Note: the PDK is modified. The flow below ran on IHP SG13G2 with a modified .lib file, in which the cells' delays, pin capacitances and power were randomly rescaled. The results are therefore not those of the original IHP SG13G2. The other PDK files (.lef, .gds, wire RC) are unchanged.

==> src/rtl/uart_tx_byte.sv <==
// rtl/uart_tx_byte.sv - 8N1 UART transmitter with optional parity and second stop bit
module uart_tx_byte #(
    parameter int CLK_FREQ   = 24_000_000,
    parameter int BAUD       = 115200,
    parameter int DIV        = CLK_FREQ / BAUD,
    parameter int PARITY_EN  = 0,
    parameter int PARITY_ODD = 0,
    parameter int STOP_BITS  = 1
) (
    input  logic       clk_24m,
    input  logic       rstn,
    input  logic [7:0] tx_data,
    input  logic       tx_start,
    output logic       txd,
    output logic       idle,
    output logic       tx_done
);

    typedef enum logic [2:0] {
        S_IDLE,
        S_START,
        S_DATA,
        S_PARITY,
        S_STOP
    } state_t;

    localparam logic [15:0] DIV_LAST  = 16'(DIV - 1);
    localparam logic [2:0]  STOP_LAST = 3'(STOP_BITS - 1);
    localparam logic        PAR_SENSE = (PARITY_ODD != 0);

    state_t      r_state;
    logic [15:0] r_baud_cnt;
    logic [2:0]  r_bit_idx;
    logic [7:0]  r_shift;
    logic        r_parity;
    logic        w_tc;

    assign w_tc = (r_baud_cnt == DIV_LAST);

    always_ff @(posedge clk_24m or negedge rstn) begin
        if (!rstn) begin
            r_state    <= S_IDLE;
            r_baud_cnt <= '0;
            r_bit_idx  <= '0;
            r_shift    <= '0;
            r_parity   <= 1'b0;
            txd        <= 1'b1;
            idle       <= 1'b0;
            tx_done    <= 1'b0;
        end else begin
            tx_done <= 1'b0;
            if (r_state != S_IDLE) begin
                r_baud_cnt <= w_tc ? 16'd0 : r_baud_cnt + 16'd1;
            end
            case (r_state)
                S_IDLE: begin
                    if (tx_start) begin
                        r_shift    <= tx_data;
                        r_parity   <= (^tx_data) ^ PAR_SENSE;
                        r_baud_cnt <= '0;
                        r_bit_idx  <= '0;
                        txd        <= 1'b0;
                        idle       <= 1'b1;
                        r_state    <= S_START;
                    end
                end
                S_START: begin
                    if (w_tc) begin
                        txd     <= r_shift[0];
                        r_shift <= r_shift >> 1;
                        r_state <= S_DATA;
                    end
                end
                // r_shift[0] always holds the next bit to put on the line
                S_DATA: begin
                    if (w_tc) begin
                        if (r_bit_idx == 3'd7) begin
                            r_bit_idx <= '0;
                            if (PARITY_EN != 0) begin
                                txd     <= r_parity;
                                r_state <= S_PARITY;
                            end else begin
                                txd     <= 1'b1;
                                r_state <= S_STOP;
                            end
                        end else begin
                            r_bit_idx <= r_bit_idx + 3'd1;
                            txd       <= r_shift[0];
                            r_shift   <= r_shift >> 1;
                        end
                    end
                end
                S_PARITY: begin
                    if (w_tc) begin
                        txd     <= 1'b1;
                        r_state <= S_STOP;
                    end
                end
                S_STOP: begin
                    if (w_tc) begin
                        if (r_bit_idx == STOP_LAST) begin
                            r_bit_idx <= '0;
                            idle      <= 1'b0;
                            tx_done   <= 1'b1;
                            r_state   <= S_IDLE;
                        end else begin
                            r_bit_idx <= r_bit_idx + 3'd1;
                        end
                    end
                end
                default: begin
                    txd     <= 1'b1;
                    idle    <= 1'b0;
                    r_state <= S_IDLE;
                end
            endcase
        end
    end

endmodule

==> config.mk <==
export PLATFORM = ihp-sg13g2
export DESIGN_NAME = uart_tx_byte
export DESIGN_NICKNAME = d
export VERILOG_FILES = /design/src/rtl/uart_tx_byte.sv
export SDC_FILE = /design/constraint.sdc
export NUM_CORES = 1
export LEC_CHECK = 0
export BUFFER_PORTS_ARGS = -buffer_cell sg13g2_buf_2
export CAP_MARGIN = 10
export CORE_MARGIN = 20
export CORE_UTILIZATION = 60
export CTS_BUF_LIST = sg13g2_buf_2 sg13g2_buf_4 sg13g2_buf_8
export CTS_CLUSTER_SIZE = 6
export DETAILED_ROUTE_END_ITERATION = 16
export LIB_FILES = /design/modified/sg13g2_stdcell_typ_1p20V_25C.lib
export PLACE_DENSITY = 0.88
export SLEW_MARGIN = 20
export SYNTH_ARGS = -nofsm -noshare
export SYNTH_HDL_FRONTEND = slang
export SYNTH_SLANG_ARGS = --single-unit
export TNS_END_PERCENT = 5
==> constraint.sdc <==
create_clock -name clk_24m -period 2.1 [get_ports clk_24m]
set_input_delay 0.105 -clock clk_24m [delete_from_list [all_inputs] [get_ports clk_24m]]
set_output_delay 0.105 -clock clk_24m [all_outputs]
set_load 0.01 [all_outputs]
==> ihp-sg13g2_excerpts/config.mk <==
# Excerpt of ihp-sg13g2/config.mk
# A value set with ?= is a default, which the design's own settings replace.
export DONT_USE_CELLS += \
sg13g2_lgcp_1 \
sg13g2_sighold \
sg13g2_slgcp_1 \
sg13g2_dfrbp_2
export CORE_MARGIN ?= 17.5
export PLACE_DENSITY ?= 0.65
export MIN_ROUTING_LAYER    ?= Metal2
export MAX_ROUTING_LAYER    ?= Metal5
==> ihp-sg13g2_excerpts/tech.lef <==
# Excerpt of ihp-sg13g2/lef/sg13g2_tech.lef
LAYER Metal2
  TYPE ROUTING ;
  DIRECTION VERTICAL ;
  PITCH 0.48 ;
  WIDTH 0.20 ;
END Metal2
LAYER Metal3
  TYPE ROUTING ;
  DIRECTION HORIZONTAL ;
  PITCH 0.42 ;
  WIDTH 0.20 ;
END Metal3
LAYER Metal4
  TYPE ROUTING ;
  DIRECTION VERTICAL ;
  PITCH 0.48 ;
  WIDTH 0.20 ;
END Metal4
LAYER Metal5
  TYPE ROUTING ;
  DIRECTION HORIZONTAL ;
  PITCH 0.42 ;
  WIDTH 0.20 ;
END Metal5
# Excerpt of ihp-sg13g2/lef/sg13g2_stdcell.lef
SITE CoreSite
  CLASS CORE ;
  SIZE 0.48 BY 3.78 ;
END CoreSite
==> ihp-sg13g2_excerpts/setRC.tcl <==
# Excerpt of ihp-sg13g2/setRC.tcl
# Resistance in kohm and capacitance in pF, per um of wire. Final timing uses extracted values instead.
set_layer_rc -layer Metal2 -resistance 2.53519E-03 -capacitance 1.69121E-04
set_layer_rc -layer Metal3 -resistance 1.54329E-03 -capacitance 1.82832E-04
set_layer_rc -layer Metal4 -resistance 6.31424E-04 -capacitance 1.66454E-04
set_layer_rc -layer Metal5 -resistance 6.84051E-04 -capacitance 8.57431E-05
set_wire_rc -signal -resistance 2.07259E-03 -capacitance 1.73072E-04
set_wire_rc -clock -resistance 2.48603E-03 -capacitance 1.44812E-04
==> ihp-sg13g2_excerpts/modified/cells.lib <==
/* Modified .lib (not the original IHP SG13G2 values) */
/* Excerpt of the modified library that the flow read. Cells: for some kinds of gate, the type with
   the most instances after synthesis (run 1). Some cells of the worst setup path after synthesis
   (run 1) are included. Some of that path's arcs have their delay table, with only the index points
   near the path's slews and loads. The other tables are samples, cut to their first index points.
   Everything else is left out. */
/* /design/modified/sg13g2_stdcell_typ_1p20V_25C.lib (modified) */
library (sg13g2_stdcell_typ_1p20V_25C) {
  delay_model : table_lookup;
  capacitive_load_unit (1,pf);
  leakage_power_unit : "1pW";
  time_unit : "1ns";
  voltage_unit : "1V";
  input_threshold_pct_fall : 50;
  input_threshold_pct_rise : 50;
  nom_voltage : 1.2;
  output_threshold_pct_fall : 50;
  output_threshold_pct_rise : 50;
  slew_lower_threshold_pct_fall : 20;
  slew_lower_threshold_pct_rise : 20;
  slew_upper_threshold_pct_fall : 80;
  slew_upper_threshold_pct_rise : 80;
  power_lut_template (POWER_7x7ds1) {
    variable_1 : input_transition_time;
    variable_2 : total_output_net_capacitance;
  }
  lu_table_template (TIMING_DELAY_7x7ds1) {
    variable_1 : input_net_transition;
    variable_2 : total_output_net_capacitance;
  }
  power_lut_template (passive_POWER_7x1ds1) {
    variable_1 : input_transition_time;
  }
  cell (sg13g2_a21oi_1) {
    area : 9.072;
    cell_leakage_power : 41.2117;
    pin (Y) {
      direction : "output";
      function : "!((A1*A2)+B1)";
      max_capacitance : 0.3;
      timing () {
        related_pin : "A1";
        timing_sense : negative_unate;
        timing_type : combinational;
        cell_rise (TIMING_DELAY_7x7ds1) {
          index_1 ("0.0186, 0.0966");
          index_2 ("0.001, 0.0234");
          values ( \
            "0.0333062, 0.126879", \
            "0.0515799, 0.149925" \
          );
        }
      }
    }
    pin (A1) {
      direction : "input";
      capacitance : 0.00340573;
    }
    pin (A2) {
      direction : "input";
      capacitance : 0.00344592;
    }
    pin (B1) {
      direction : "input";
      capacitance : 0.00325247;
    }
  }
  cell (sg13g2_and2_1) {
    area : 9.072;
    cell_leakage_power : 56.4201;
    pin (X) {
      direction : "output";
      function : "(A*B)";
      max_capacitance : 0.3;
      timing () {
        related_pin : "A";
        timing_sense : positive_unate;
        timing_type : combinational;
        cell_rise (TIMING_DELAY_7x7ds1) {
          index_1 ("0.0186, 0.0966, 0.174");
          index_2 ("0.001, 0.0234");
          values ( \
            "0.0676235, 0.137784", \
            "0.100457, 0.17161", \
            "0.122003, 0.193999" \
          );
        }
      }
    }
    pin (A) {
      direction : "input";
      capacitance : 0.00289852;
    }
    pin (B) {
      direction : "input";
      capacitance : 0.00289118;
    }
  }
  cell (sg13g2_buf_1) {
    area : 7.2576;
    cell_leakage_power : 79.4282;
    pin (X) {
      direction : "output";
      function : "A";
      max_capacitance : 0.3;
    }
    pin (A) {
      direction : "input";
      capacitance : 0.00276134;
    }
  }
  cell (sg13g2_buf_4) {
    area : 14.5152;
    pin (X) {
      direction : "output";
      function : "A";
      max_capacitance : 1.2;
      timing () {
        related_pin : "A";
        timing_sense : positive_unate;
        timing_type : combinational;
        cell_fall (TIMING_DELAY_7x7ds1) {
          index_1 ("0.0186, 0.0966, 0.174");
          index_2 ("0.001, 0.0936, 0.156");
          values ( \
            "0.0555757, 0.112715, 0.144233", \
            "0.0888621, 0.146899, 0.178556", \
            "0.110827, 0.170721, 0.20235" \
          );
        }
      }
    }
    pin (A) {
      direction : "input";
      capacitance : 0.00451662;
    }
  }
  cell (sg13g2_dfrbpq_1) {
    area : 48.9888;
    cell_leakage_power : 306.31;
    pin (Q) {
      direction : "output";
      function : "IQ";
      max_capacitance : 0.3;
      timing () {
        related_pin : "CLK";
        timing_sense : non_unate;
        timing_type : rising_edge;
        cell_fall (TIMING_DELAY_7x7ds1) {
          index_1 ("0.0186, 0.0966");
          index_2 ("0.001, 0.0234");
          values ( \
            "0.158914, 0.215392", \
            "0.197651, 0.254259" \
          );
        }
      }
    }
    pin (CLK) {
      direction : "input";
      capacitance : 0.00290816;
      internal_power () {
        rise_power (passive_POWER_7x1ds1) {
          index_1 ("0.0186, 0.0966");
          values ( \
            "0.0154655, 0.0149247" \
          );
        }
      }
    }
    pin (D) {
      direction : "input";
      capacitance : 0.0014906;
    }
    pin (RESET_B) {
      direction : "input";
      capacitance : 0.00534099;
    }
    ff (IQ,IQN) {
      clear : "RESET_B'";
      clocked_on : "CLK";
      next_state : "D";
    }
  }
  cell (sg13g2_inv_1) {
    area : 5.4432;
    cell_leakage_power : 27.7214;
    pin (Y) {
      direction : "output";
      function : "!(A)";
      max_capacitance : 0.3;
      timing () {
        related_pin : "A";
        timing_sense : negative_unate;
        timing_type : combinational;
        cell_rise (TIMING_DELAY_7x7ds1) {
          index_1 ("0.0186, 0.0966");
          index_2 ("0.001, 0.0234, 0.039");
          values ( \
            "0.0183026, 0.0755582, 0.114042", \
            "0.0354517, 0.113367, 0.153384" \
          );
        }
      }
    }
    pin (A) {
      direction : "input";
      capacitance : 0.00338359;
    }
  }
  cell (sg13g2_mux2_1) {
    area : 18.144;
    cell_leakage_power : 118.243;
    pin (X) {
      direction : "output";
      function : "(!S*A0)+(S*A1)";
      max_capacitance : 0.3;
      timing () {
        related_pin : "A0";
        timing_sense : positive_unate;
        timing_type : combinational;
        cell_rise (TIMING_DELAY_7x7ds1) {
          index_1 ("0.0186, 0.0966, 0.174");
          index_2 ("0.001, 0.0234, 0.039");
          values ( \
            "0.0699862, 0.132546, 0.171869", \
            "0.101446, 0.1643, 0.203709", \
            "0.122854, 0.1865, 0.226035" \
          );
        }
      }
      internal_power () {
        related_pin : "S";
        rise_power (POWER_7x7ds1) {
          index_1 ("0.0186, 0.0966");
          index_2 ("0.001, 0.0234");
          values ( \
            "0.0163382, 0.0170233", \
            "0.0161738, 0.0168241" \
          );
        }
      }
    }
    pin (A0) {
      direction : "input";
      capacitance : 0.00266933;
    }
    pin (A1) {
      direction : "input";
      capacitance : 0.00276923;
    }
    pin (S) {
      direction : "input";
      capacitance : 0.0048483;
    }
  }
  cell (sg13g2_nand2_1) {
    area : 7.2576;
    cell_leakage_power : 47.9349;
    pin (Y) {
      direction : "output";
      function : "!(A*B)";
      max_capacitance : 0.3;
    }
    pin (A) {
      direction : "input";
      capacitance : 0.00305909;
    }
    pin (B) {
      direction : "input";
      capacitance : 0.00315681;
    }
  }
  cell (sg13g2_nand3_1) {
    area : 9.072;
    pin (Y) {
      direction : "output";
      function : "!(A*B*C)";
      max_capacitance : 0.3;
      timing () {
        related_pin : "C";
        timing_sense : negative_unate;
        timing_type : combinational;
        cell_rise (TIMING_DELAY_7x7ds1) {
          index_1 ("0.0186, 0.0966, 0.174");
          index_2 ("0.001, 0.0234, 0.039");
          values ( \
            "0.0323282, 0.0987709, 0.143624", \
            "0.0636062, 0.14378, 0.189566", \
            "0.0816581, 0.180454, 0.230726" \
          );
        }
      }
    }
    pin (A) {
      direction : "input";
      capacitance : 0.00305256;
    }
    pin (B) {
      direction : "input";
      capacitance : 0.00319006;
    }
    pin (C) {
      direction : "input";
      capacitance : 0.00315792;
    }
  }
  cell (sg13g2_nor2_1) {
    area : 7.2576;
    cell_leakage_power : 49.7541;
    pin (Y) {
      direction : "output";
      function : "!(A+B)";
      max_capacitance : 0.3;
      timing () {
        related_pin : "A";
        timing_sense : negative_unate;
        timing_type : combinational;
        cell_rise (TIMING_DELAY_7x7ds1) {
          index_1 ("0.0186, 0.0966, 0.174");
          index_2 ("0.001, 0.0234, 0.039");
          values ( \
            "0.0335583, 0.138334, 0.210157", \
            "0.0524885, 0.163232, 0.235297", \
            "0.0627744, 0.184957, 0.257941" \
          );
        }
      }
    }
    pin (A) {
      direction : "input";
      capacitance : 0.00282783;
    }
    pin (B) {
      direction : "input";
      capacitance : 0.00271473;
    }
  }
  cell (sg13g2_o21ai_1) {
    area : 9.072;
    cell_leakage_power : 43.0576;
    pin (Y) {
      direction : "output";
      function : "!((A1+A2)*B1)";
      max_capacitance : 0.3;
      timing () {
        related_pin : "A1";
        timing_sense : negative_unate;
        timing_type : combinational;
        cell_rise (TIMING_DELAY_7x7ds1) {
          index_1 ("0.0186, 0.0966");
          index_2 ("0.001, 0.0234, 0.039");
          values ( \
            "0.0507995, 0.169957, 0.251548", \
            "0.0724647, 0.194584, 0.276391" \
          );
        }
      }
      internal_power () {
        related_pin : "B1";
        rise_power (POWER_7x7ds1) {
          index_1 ("0.0186, 0.0966, 0.174");
          index_2 ("0.001, 0.0234, 0.039");
          values ( \
            "0.00229577, 0.00299195, 0.00298162", \
            "0.00208786, 0.002672, 0.00272482", \
            "0.00228886, 0.0024759, 0.00266074" \
          );
        }
      }
    }
    pin (A1) {
      direction : "input";
      capacitance : 0.00340527;
    }
    pin (A2) {
      direction : "input";
      capacitance : 0.00337401;
    }
    pin (B1) {
      direction : "input";
      capacitance : 0.00324173;
    }
  }
  cell (sg13g2_or3_1) {
    area : 12.7008;
    pin (X) {
      direction : "output";
      function : "(A+B+C)";
      max_capacitance : 0.3;
      timing () {
        related_pin : "A";
        timing_sense : positive_unate;
        timing_type : combinational;
        cell_fall (TIMING_DELAY_7x7ds1) {
          index_1 ("0.0186, 0.0966");
          index_2 ("0.001, 0.0234, 0.039");
          values ( \
            "0.131635, 0.20583, 0.243324", \
            "0.158373, 0.232721, 0.270569" \
          );
        }
      }
    }
    pin (A) {
      direction : "input";
      capacitance : 0.00321685;
    }
    pin (B) {
      direction : "input";
      capacitance : 0.00313426;
    }
    pin (C) {
      direction : "input";
      capacitance : 0.00297982;
    }
  }
  cell (sg13g2_or4_1) {
    area : 14.5152;
    cell_leakage_power : 67.0189;
    pin (X) {
      direction : "output";
      function : "(A+B+C+D)";
      max_capacitance : 0.3;
      timing () {
        related_pin : "B";
        timing_sense : positive_unate;
        timing_type : combinational;
        cell_fall (TIMING_DELAY_7x7ds1) {
          index_1 ("0.0186, 0.0966");
          index_2 ("0.001, 0.0234, 0.039");
          values ( \
            "0.179512, 0.265575, 0.3064", \
            "0.205772, 0.291992, 0.332995" \
          );
        }
      }
    }
    pin (A) {
      direction : "input";
      capacitance : 0.00320893;
    }
    pin (B) {
      direction : "input";
      capacitance : 0.00309647;
    }
    pin (C) {
      direction : "input";
      capacitance : 0.00305584;
    }
    pin (D) {
      direction : "input";
      capacitance : 0.00295404;
    }
  }
  cell (sg13g2_xor2_1) {
    area : 14.5152;
    cell_leakage_power : 129.372;
    pin (X) {
      direction : "output";
      function : "(A^B)";
      max_capacitance : 0.3;
      timing () {
        related_pin : "A";
        timing_sense : non_unate;
        timing_type : combinational;
        cell_rise (TIMING_DELAY_7x7ds1) {
          index_1 ("0.0186, 0.0966");
          index_2 ("0.001, 0.0234, 0.039");
          values ( \
            "0.0663606, 0.215454, 0.317567", \
            "0.0986937, 0.252857, 0.355303" \
          );
        }
      }
    }
    pin (A) {
      direction : "input";
      capacitance : 0.00637725;
    }
    pin (B) {
      direction : "input";
      capacitance : 0.00570053;
    }
  }
}
(results with the modified .lib)
-- The excerpt's cells in the synthesized netlist (run 1)
- instances and area (cell type ; number ; area of all instances (µm²)):
    dfrbpq_1 ; 33 ; 1616.6
    o21ai_1 ; 25 ; 226.8
    nand2_1 ; 18 ; 130.6
    mux2_1 ; 16 ; 290.3
    nand3_1 ; 16 ; 145.2
    inv_1 ; 13 ; 70.8
    a21oi_1 ; 11 ; 99.8
    nor2_1 ; 11 ; 79.8
    buf_1 ; 6 ; 43.5
    and2_1 ; 5 ; 45.4
    or4_1 ; 4 ; 58.1
    or3_1 ; 4 ; 50.8
    xor2_1 ; 2 ; 29.0
    buf_4 ; 1 ; 14.5
    other types (14) ; 34 ; 366.4
    total ; 199 ; 3267.6

-- Cell delays on the worst setup path before layout (run 1)
Ideal clock, no wire load.
- kind: flip-flop to flip-flop
- clock arrival at the launching flip-flop: 0.0000 ns
- arcs (cell type ; timing arc ; edges ; slew at the input (ns) ; fanout ; output load (pF) ; arc delay (ns) ; arrival at the output (ns)):
    dfrbpq_1 ; CLK->Q ; rise->fall ; 0.0000 ; 5 ; 0.0154 ; 0.1860 ; 0.1860
    or4_1 ; B->X ; fall->fall ; 0.0575 ; 2 ; 0.0059 ; 0.2114 ; 0.3974
    or3_1 ; B->X ; fall->fall ; 0.0508 ; 3 ; 0.0088 ; 0.1644 ; 0.5618
    or3_1 ; A->X ; fall->fall ; 0.0513 ; 2 ; 0.0110 ; 0.1758 ; 0.7376
    buf_4 ; A->X ; fall->fall ; 0.0578 ; 10 ; 0.0309 ; 0.0909 ; 0.8285
    or4_1 ; C->X ; fall->fall ; 0.0349 ; 1 ; 0.0030 ; 0.1777 ; 1.0062
    nand3_1 ; C->Y ; fall->rise ; 0.0418 ; 1 ; 0.0015 ; 0.0431 ; 1.0493
- data arrival time: 1.0493 ns
- required time: 1.9741 ns
- setup slack: 0.9248 ns

(results with the modified .lib)
==> results of run 1 <==
routing by layer:
layer,vias up,part of all wire [%],GRT usage (%)
Metal5,-,0,0
Metal4,0,3.7,0
Metal3,53,42,9.64
Metal2,708,55,16.7
Metal1,798,-,-
area by class of cell:
class / count / area (um2) / area share, %
flip-flops and latches: 33 / 1620 / 45.0
multi-input cells: 145 / 1510 / 42.1
repair buffers: 24 / 198 / 5.51
clock buffers: 16 / 194 / 5.40
inverters: 13 / 70.8 / 1.97
cell families (layout without fill, tap and decap cells):
group           Yosys count  after routing  synth area share (%)
compound gates           43             43                  12.7
xor+xnor                  2              2                 0.888
buf+inv                  21             53                  4.22
flops                    33             33                  49.5
mux                      16             16                  8.88
simple gates             84             84                  23.8
cells in the final DEF, fill, tap and decap left out, types with 3 or more instances in the layout:
master,Yosys,routed
nand3_1,16,16
dfrbpq_1,33,33
buf_1,6,11
or3_1,4,4
nand2b_1,3,3
nor3_1,6,6
inv_1,13,13
nor2_1,11,11
or4_1,4,4
buf_4,1,9
nand2_1,18,18
nor2b_1,3,3
o21ai_1,25,25
buf_2,1,20
nor4_1,4,4
a22oi_1,3,3
mux2_1,16,16
a21oi_1,11,11
and2_1,5,5
nand4_1,4,4
sequential cells by signal, summed over array words and instances, names as in the netlist:
name,count
r_state,3
tx_done,1
r_shift,8
idle,1
r_baud_cnt,16
r_bit_idx,3
txd,1
power groups by stage:
stage / Clock, mW / Combinational (mW) / Sequential, mW
after floorplan: 0 / 0.364 / 1.55
after global placement: 0 / 0.405 / 1.56
after detailed placement: 0 / 0.422 / 1.57
after CTS: 0.608 / 0.427 / 1.56
after global routing: 0.642 / 0.460 / 1.58
final: 0.602 / 0.427 / 1.56
synthesized netlist by cell type, drive strengths merged:
| cell type | number |
|---|---|
| a21o | 1 |
| a21oi | 12 |
| a221oi | 2 |
| a22oi | 3 |
| and2 | 5 |
| and3 | 1 |
| and4 | 2 |
| buf | 8 |
| dfrbpq | 33 |
| inv | 13 |
| mux2 | 16 |
| nand2 | 18 |
| nand2b | 3 |
| nand3 | 16 |
| nand3b | 1 |
| nand4 | 4 |
| nor2 | 11 |
| nor2b | 3 |
| nor3 | 6 |
| nor4 | 4 |
| o21ai | 25 |
| or2 | 2 |
| or3 | 4 |
| or4 | 4 |
| xor2 | 2 |
worst min-delay path by stage:
stage | slack (ns) | to | start
finish | 0.07 | r_shift[7] | tx_data[7]
global route | 0.06 | r_shift[7] | tx_data[7]
CTS | 0.06 | r_shift[7] | tx_data[7]
detailed placement | 0.27 | r_shift[7] | tx_data[7]
global placement | 0.27 | r_shift[7] | tx_data[7]
floorplan | 0.20 | idle | rstn
critical path, stage by stage (launching register included):
cell      delay (ns)
dfrbpq_1        0.26
and4_1          0.23
and4_1          0.26
nand4_1         0.25
or3_1           0.19
o21ai_1         0.03
per-stage QoR:
stage / instance area [um2] / instances / worst slack (ns)
after global routing: 3590 / 231 / 0.660
after global placement: 3400 / 215 / 0.852
after detailed placement: 3400 / 215 / 0.777
after floorplan: 3270 / 199 / 0.925
after CTS: 3590 / 231 / 0.768
final: 3590 / 231 / 0.747
==> metrics.cfg, run 1 <==
[run]
maxCapViolations=0

[timing]
fmax_mhz=739
timing.setup.tns_ns=0
worst_pin_slew_ns=0.296
holdWs_ns=0.0695
rsz0062_at_grt=no
setup_viol=0
drv_fanout=0
min_period_ns=1.35
relSlewSlack_pct=88.2
fin_skew_ns=0.00529
maxSlewViolCount=0
fin_crit_sh_pct=64.4
hold_viol_final=0

[drt]
wire_per_inst_um=23.7
dr_wl_metal4_um=202
metal3_length_mm=2.28
first_pass_iters=4
routed_wl_mm=5.48
vias=1559
ant_nets=0
drt-vias-per-instance=6.75
drtIter0Drc=146
route.detailed.drc=0
drt-metal2-wl_mm=3.00

[synth]
avgSynthCellArea_um2=16.4
ys_ff_latch=33
synth_cells=199
yosysSeqAreaShare_pct=49.5
netlist.area_leader.share_pct=49.5
synth_largest_area_cell=dfrbpq_1
syn_nets=210
yosysWarnings=1
ys_top_cells_by_area=dfrbpq_1 49%, mux2_1 8.9%, o21ai_1 6.9%
netlist_area_um2=3270
synth_cell_types=28

[run_status]
status=finished clean

[power_and_ir_drop]
p_int_mw=2.18
vdd_drop_max_mv=4.58
pwr-share-clk_pct=23.2
p_sw_share_pct=15.8
pwr-share-comb_pct=16.5
powerDensity_nw_per_um2=721
sequentialPowerShare_pct=60.3
p_leak_nw=61.3
p_sw_uw=410
finalPower_mw=2.59

[placed_design]
place.gp.congestion=0.464
placement.io_buffers=13
hpwlAfterDp_mm=4.11

[die]
die_w_um=114
pin_count=14
coreArea_um2=5000
nWellTaps=0
start_util_pct=65.4
die_h_um=114
dieArea_um2=13000
rows=18

[grt]
grt_usage_pct=6.37
overflow=0
grt_antenna_before_repair=0
grt_max_degree=9
grt_pass1_vias=1549
grt_pass1_wl_mm=9.13

[worst_setup_path]
critPathKind=reg -> reg
r2r_end=r_baud_cnt[15]
endpoint_kind=flip-flop
arrival_ns=1.43
startpoint=r_baud_cnt[4]
r2r_cells=5
crit_required_ns=2.17
startpoint_type=flip-flop
reg2reg_from=r_baud_cnt[4]
endpoint=r_baud_cnt[15]
worstPathMaxFanout=6
ff2ff_setup_slack_ns=0.75

[cts]
cts_setup_buffers=0
cts_resized=0
clk_latency_ns=0.20
cts_hold_buf=0
clk_pin_slew_ns=0.03
cts-buffers-inserted=9
cts_max_level=3
root_buffer=buf_4
cts_sinks=33
cts_tree=built
cts_max_path_buffers=2

[hold_path]
hold_class=in -> reg
holdPathStages=3

[layout]
nets=237
final_util_pct=71.9
fillCellCount=231
n_antenna_cell=0
drive_above_1_share_pct=13.0
areaGrowthSynthToFinish_pct=9.94

No activity file was read; power rests on OpenSTA's default activity.
==> run 2: changes to the inputs <==
Settings changed: CORE_UTILIZATION 60 to 55, PLACE_DENSITY 0.88 to 0.85.
Clock period 2.1 ns to 1.2 ns, I/O delays scaled along.
(results with the modified .lib)
==> metrics.cfg, run 2 (synthesis results as in run 1) <==
[timing]
drv_fanout=0  ; unchanged
rsz0062_at_grt=yes  ; was no
relSlewSlack_pct=91.8  ; was 88.2%
worst_pin_slew_ns=0.205  ; was 0.296 ns
setup_viol=0  ; unchanged
setup_ws_ns=0.0104  ; was 0.747 ns
fmax_mhz=841  ; was 739 MHz
fin_skew_ns=0.00382  ; was 0.00529 ns
fin_crit_sh_pct=99.1  ; was 64.4%
min_period_ns=1.19  ; was 1.35 ns
hold_viol_final=0  ; unchanged
maxSlewViolCount=0  ; unchanged

[layout]
nets=264  ; was 237
final_common_cell=buf_1  ; was dfrbpq_1
areaGrowthSynthToFinish_pct=17.2  ; was 9.94%
mostFrequentLayoutCells=35 x buf_1, 32 x dfrbpq_1, 25 x o21ai_1, 21 x buf_2, 18 x nand2_1  ; was 33 x dfrbpq_1, 25 x o21ai_1, 20 x buf_2, 18 x nand2_1
regMostFlops=r_baud_cnt  ; unchanged
largest_reg_flops=16  ; unchanged
largestRegisters=r_baud_cnt: 16 flops, r_shift: 8 flops  ; unchanged
fin_area_um2=3830  ; was 3590 um2
drive_above_1_share_pct=14.3  ; was 13.0%
n_antenna_cell=0  ; unchanged

[worst_setup_path]
crit_chain=or4_1 -> or3_1 -> or3_1 -> buf_4 -> or4_1 -> nand3_1  ; was and4_1 -> and4_1 -> nand4_1 -> or3_1 -> o21ai_1
startpoint_type=flip-flop  ; unchanged
endpoint_kind=flip-flop  ; unchanged
critical_path.slowest_cell=or4_1  ; was dfrbpq_1
path_buf_inv=1  ; was 0
critPathKind=reg -> reg  ; unchanged
max_stage_delay_ns=0.23  ; was 0.26 ns
cpLargestDelayFamily=simple AND/OR/NAND/NOR gates  ; unchanged
arrival_ns=1.26  ; was 1.43 ns
worstPathMaxFanout=7  ; was 6
crit_required_ns=1.27  ; was 2.17 ns

[drt]
ant_nets=0  ; unchanged
drtIter0Drc=165  ; was 146
route.detailed.drc=0  ; unchanged
dr_wl_metal4_um=295  ; was 202 um
drt-vias-per-instance=6.44  ; was 6.75
vias=1662  ; was 1559
wire_per_inst_um=22.5  ; was 23.7 um
routed_wl_mm=5.81  ; was 5.48 mm
metal3_length_mm=2.34  ; was 2.28 mm
first_pass_iters=4  ; unchanged
drt-metal2-wl_mm=3.17  ; was 3.00 mm

[power_and_ir_drop]
p_leak_nw=72.4  ; was 61.3 nW
p_int_mw=3.90  ; was 2.18 mW
vdd_drop_max_mv=6.77  ; was 4.58 mV
pwr-share-clk_pct=22.7  ; was 23.2%
p_sw_share_pct=15.8  ; about the same
pwr-share-comb_pct=18.8  ; was 16.5%
p_sw_uw=730  ; was 410 uW
sequentialPowerShare_pct=58.4  ; was 60.3%
powerDensity_nw_per_um2=1210  ; was 721 nW/um2

[placed_design]
place_ws_ns=-0.0280  ; was 0.777 ns
place.gp.congestion=0.456  ; was 0.464
dpl_cell_area_um2=3580  ; was 3400 um2
hpwlAfterDp_mm=4.34  ; was 4.11 mm
placement.io_buffers=13  ; unchanged

[cts]
cts_max_level=3  ; unchanged
cts_tree=built  ; unchanged
cts-buffers-inserted=9  ; unchanged
cts_hold_buf=0  ; unchanged
clk_latency_ns=0.20  ; about the same
cts_sinks=33  ; unchanged
clk_pin_slew_ns=0.04  ; was 0.03 ns
cts_max_path_buffers=2  ; unchanged
root_buffer=buf_4  ; unchanged

[die]
rows=19  ; was 18
dieArea_um2=13700  ; was 13000 um2
pin_count=14  ; unchanged
nWellTaps=0  ; unchanged
start_util_pct=59.2  ; was 65.4%
coreArea_um2=5520  ; was 5000 um2
die_h_um=117  ; was 114 um
die_w_um=117  ; was 114 um

[grt]
grt_usage_pct=5.95  ; was 6.37%
grt_antenna_before_repair=0  ; unchanged
grt_pass1_wl_mm=9.27  ; was 9.13 mm
grt_pass1_vias=1577  ; was 1549
overflow=0  ; unchanged
grt_max_degree=9  ; unchanged

[hold_path]
hold_class=in -> reg  ; unchanged

[run_status]
status=finished clean  ; unchanged

[run]
maxCapViolations=0  ; unchanged

-- run 2: timing repair --
action,4_1_cts,5_1_grt
setup endpoints to repair,8,16
pin swaps,4,6
setup buffers,3,1
gates resized for setup,0,5
-- run 2: layout make-up --
cell class / count / area, um2
flip-flops and latches: 33 / 1620
inverters: 13 / 70.8
repair buffers: 51 / 410
multi-input cells: 145 / 1530
clock buffers: 16 / 194
fillers: 262 / 1690
-- run 2: worst paths after layout --
path | startpoint | endpoint | slack, ns | cells after the start
max reg2reg | r_baud_cnt[14] | txd | 0.01 | 6
min | tx_data[7] | r_shift[7] | 0.03 | 3
max in group asynchronous | rstn | r_shift[1] | 0.75 | 3
max | r_baud_cnt[14] | txd | 0.01 | 6
min reg2reg | r_baud_cnt[1] | r_baud_cnt[1] | 0.29 | 1
min in group asynchronous | rstn | r_bit_idx[0] | 0.09 | 1
-- run 2: per-stage QoR --
step / hold WS [ns] / TNS (ns) / cells / power [mW] / util [%]
final: 0.0331 / 0 / 258 / 4.63 / 69.4
after global routing: 0.0199 / -0.207 / 258 / 4.78 / 69.4
after CTS: 0.0251 / -0.00313 / 257 / 4.61 / 68.8
after detailed placement: 0.238 / -0.153 / 238 / 3.56 / 64.8
after global placement: 0.233 / 0 / 238 / 3.53 / 64.8
after floorplan: 0.153 / 0 / 199 / 3.34 / -
-- run 2: tightest hold or removal path, cell delays in order --
cell     delay, ns
buf_2         0.05
nand4_1       0.04
o21ai_1       0.04
-- run 2: power groups by stage --
stage               logic [mW]  clock network, mW  registers (mW)
finish                   0.873               1.05            2.70
global route             0.938               1.12            2.73
CTS                      0.844               1.06            2.70
detailed placement       0.837                  0            2.73
global placement         0.814                  0            2.72
floorplan                0.637                  0            2.71
-- run 2: layer usage --
layer | GRT usage, % | part of all wire [%] | up-vias
Metal1 | - | - | 855
Metal4 | 0 | 5.1 | 0
Metal5 | 0 | 0 | -
Metal2 | 16.9 | 55 | 742
Metal3 | 8.07 | 40 | 65
==> run 3: changes to the inputs <==
Clock period 1.2 ns to 1 ns, I/O delays scaled along.
(results with the modified .lib)
==> metrics.cfg, run 3 (synthesis results as in run 1) <==
[layout]
n_antenna_cell=0  ; unchanged
mostFrequentLayoutCells=40 x buf_1, 30 x dfrbpq_1, 29 x buf_2, 25 x o21ai_1  ; was 35 x buf_1, 32 x dfrbpq_1, 25 x o21ai_1, 21 x buf_2, 18 x nand2_1
final_common_cell=buf_1  ; unchanged
largest_reg_flops=16  ; unchanged
nets=278  ; was 264
final_util_pct=72.1  ; was 69.4%
fillCellCount=256  ; was 262
areaGrowthSynthToFinish_pct=21.7  ; was 17.2%
largestRegisters=r_baud_cnt: 16 flops, r_shift: 8 flops  ; unchanged
regMostFlops=r_baud_cnt  ; unchanged
drive_above_1_share_pct=19.5  ; was 14.3%

[worst_setup_path]
r2r_cells=5  ; was 6
crit_required_ns=1.08  ; was 1.27 ns
endpoint_kind=flip-flop  ; unchanged
worstPathMaxFanout=8  ; was 7
critPathKind=reg -> reg  ; unchanged
ff2ff_setup_slack_ns=-0.19  ; was 0.01 ns
reg2reg_from=r_baud_cnt[14]  ; unchanged
arrival_ns=1.27  ; was 1.26 ns
r2r_end=r_shift[2]  ; was txd
startpoint_type=flip-flop  ; unchanged

[cts]
root_buffer=buf_4  ; unchanged
cts_sinks=33  ; unchanged
clk_latency_ns=0.20  ; about the same
cts_tree=built  ; unchanged
clk_pin_slew_ns=0.04  ; about the same
cts_max_path_buffers=2  ; unchanged
cts-buffers-inserted=9  ; unchanged
cts_max_level=3  ; unchanged

[power_and_ir_drop]
pwr-share-clk_pct=22.6  ; was 22.7%
p_int_mw=4.76  ; was 3.90 mW
pwr-share-comb_pct=20.8  ; was 18.8%
vdd_drop_max_mv=9.81  ; was 6.77 mV
powerDensity_nw_per_um2=1430  ; was 1210 nW/um2
p_sw_uw=912  ; was 730 uW
p_sw_share_pct=16.1  ; was 15.8%
sequentialPowerShare_pct=56.7  ; was 58.4%
p_leak_nw=69.4  ; was 72.4 nW

[timing]
holdWs_ns=0.0162  ; was 0.0331 ns
min_period_ns=1.19  ; about the same
maxSlewViolCount=0  ; unchanged
fin_skew_ns=0.00559  ; was 0.00382 ns
timing.setup.tns_ns=-3.08  ; was 0 ns
setup_viol=24  ; was 0
worst_pin_slew_ns=0.221  ; was 0.205 ns
fin_crit_sh_pct=119  ; was 99.1%
setup_ws_ns=-0.194  ; was 0.0104 ns
relSlewSlack_pct=91.2  ; was 91.8%
hold_viol_final=0  ; unchanged
rsz0062_at_grt=yes  ; unchanged
fmax_mhz=838  ; was 841 MHz
drv_fanout=0  ; unchanged

[drt]
wire_per_inst_um=21.4  ; was 22.5 um
ant_nets=0  ; unchanged
metal3_length_mm=2.35  ; was 2.34 mm
first_pass_iters=4  ; unchanged
vias=1659  ; was 1662
drt-vias-per-instance=6.10  ; was 6.44
dr_wl_metal4_um=289  ; was 295 um
top_layer=Metal4  ; unchanged
route.detailed.drc=0  ; unchanged
drtIter0Drc=91  ; was 165
drt-metal2-wl_mm=3.18  ; was 3.17 mm
routed_wl_mm=5.82  ; was 5.81 mm

[run]
maxCapViolations=0  ; unchanged

[placed_design]
placement.io_buffers=13  ; unchanged
place_ws_ns=-0.152  ; was -0.0280 ns
place.gp.congestion=0.453  ; was 0.456
hpwlAfterDp_mm=4.35  ; was 4.34 mm

[die]
die_h_um=117  ; unchanged
nWellTaps=0  ; unchanged
start_util_pct=59.2  ; unchanged
die_w_um=117  ; unchanged
coreArea_um2=5520  ; unchanged
rows=19  ; unchanged
dieArea_um2=13700  ; unchanged
pin_count=14  ; unchanged

[grt]
grt_max_degree=9  ; unchanged
grt_antenna_before_repair=0  ; unchanged
grt_pass1_wl_mm=9.75  ; was 9.27 mm
overflow=0  ; unchanged
grt_pass1_vias=1663  ; was 1577
grt_usage_pct=6.30  ; was 5.95%

[hold_path]
hold_class=in -> reg  ; unchanged
hold_start=tx_data[7]  ; unchanged
whs_endpoint=r_shift[7]  ; unchanged
holdPathStages=3  ; unchanged

[run_status]
status=complete, but fails checks  ; was finished clean
violations=negative setup slack

-- run 3: changes by cell type in the layout (fill, tap and decap cells not counted) --
cell and change:
nand2_2 +2, nor2_2 +2, buf_2 +8, nor2_1 -2, dfrbpq_1 -2, nor3_2 +1
nor3_1 -1, nand2_1 -2, buf_1 +5, buf_4 +1, dfrbpq_2 +2
-- run 3: metal layers --
layer	global-route usage [%]	vias to the layer above
Metal3	9.06	53
Metal4	0.138	0
Metal2	17.1	728
Metal1	-	878
Metal5	0	-
-- run 3: area by class of cell --
type / count / area (um2) / area share [%]
Clock buffer: 16 / 194 / 4.88
Inverter: 13 / 70.8 / 1.78
Sequential cell: 33 / 1620 / 40.8
Timing Repair Buffer: 65 / 533 / 13.4
Multi-Input combinational cell: 145 / 1560 / 39.1
-- run 3: worst max path at each step --
stage / end / slack [ns] / startpoint / cells past startpoint
3_3_place_gp: r_shift[6] / -0.12 / r_baud_cnt[14] / 5
6_report: r_shift[2] / -0.19 / r_baud_cnt[14] / 5
4_1_cts: r_shift[2] / -0.19 / r_baud_cnt[14] / 5
5_1_grt: r_shift[2] / -0.26 / r_baud_cnt[14] / 5
2_1_floorplan: r_shift[6] / -0.12 / r_baud_cnt[14] / 5
3_5_place_dp: r_shift[2] / -0.15 / r_baud_cnt[14] / 5
-- run 3: power groups by stage --
stage	Sequential, mW	Clock [mW]	Combinational (mW)
floorplan	3.25	0	0.764
global placement	3.23	0	1.10
detailed placement	3.24	0	1.12
CTS	3.22	1.30	1.15
global route	3.25	1.35	1.28
finish	3.22	1.28	1.18
-- run 3: critical path, cell delays in order, from the launching register on --
cell and delay (ns):
dfrbpq_2 0.19, or4_1 0.23, or3_1 0.16, or3_1 0.17, a21oi_2 0.14, mux2_1 0.18
-- run 3: repair_timing --
item                                    4_1_cts  5_1_grt
gates cloned                                  0        0
endpoints found under the setup margin       27       33
hold buffers                                  0        0
setup buffers                                 0        0
pin swaps                                     4        3
gates resized for setup                       7        7
-- run 3: per-stage QoR --
stage | cells | instance area [um2] | total power [mW]
after floorplan | 199 | 3280 | 4.01
after global placement | 256 | 3720 | 4.33
after detailed placement | 256 | 3720 | 4.36
after CTS | 272 | 3950 | 5.66
after global routing | 272 | 3980 | 5.87
final | 272 | 3980 | 5.68
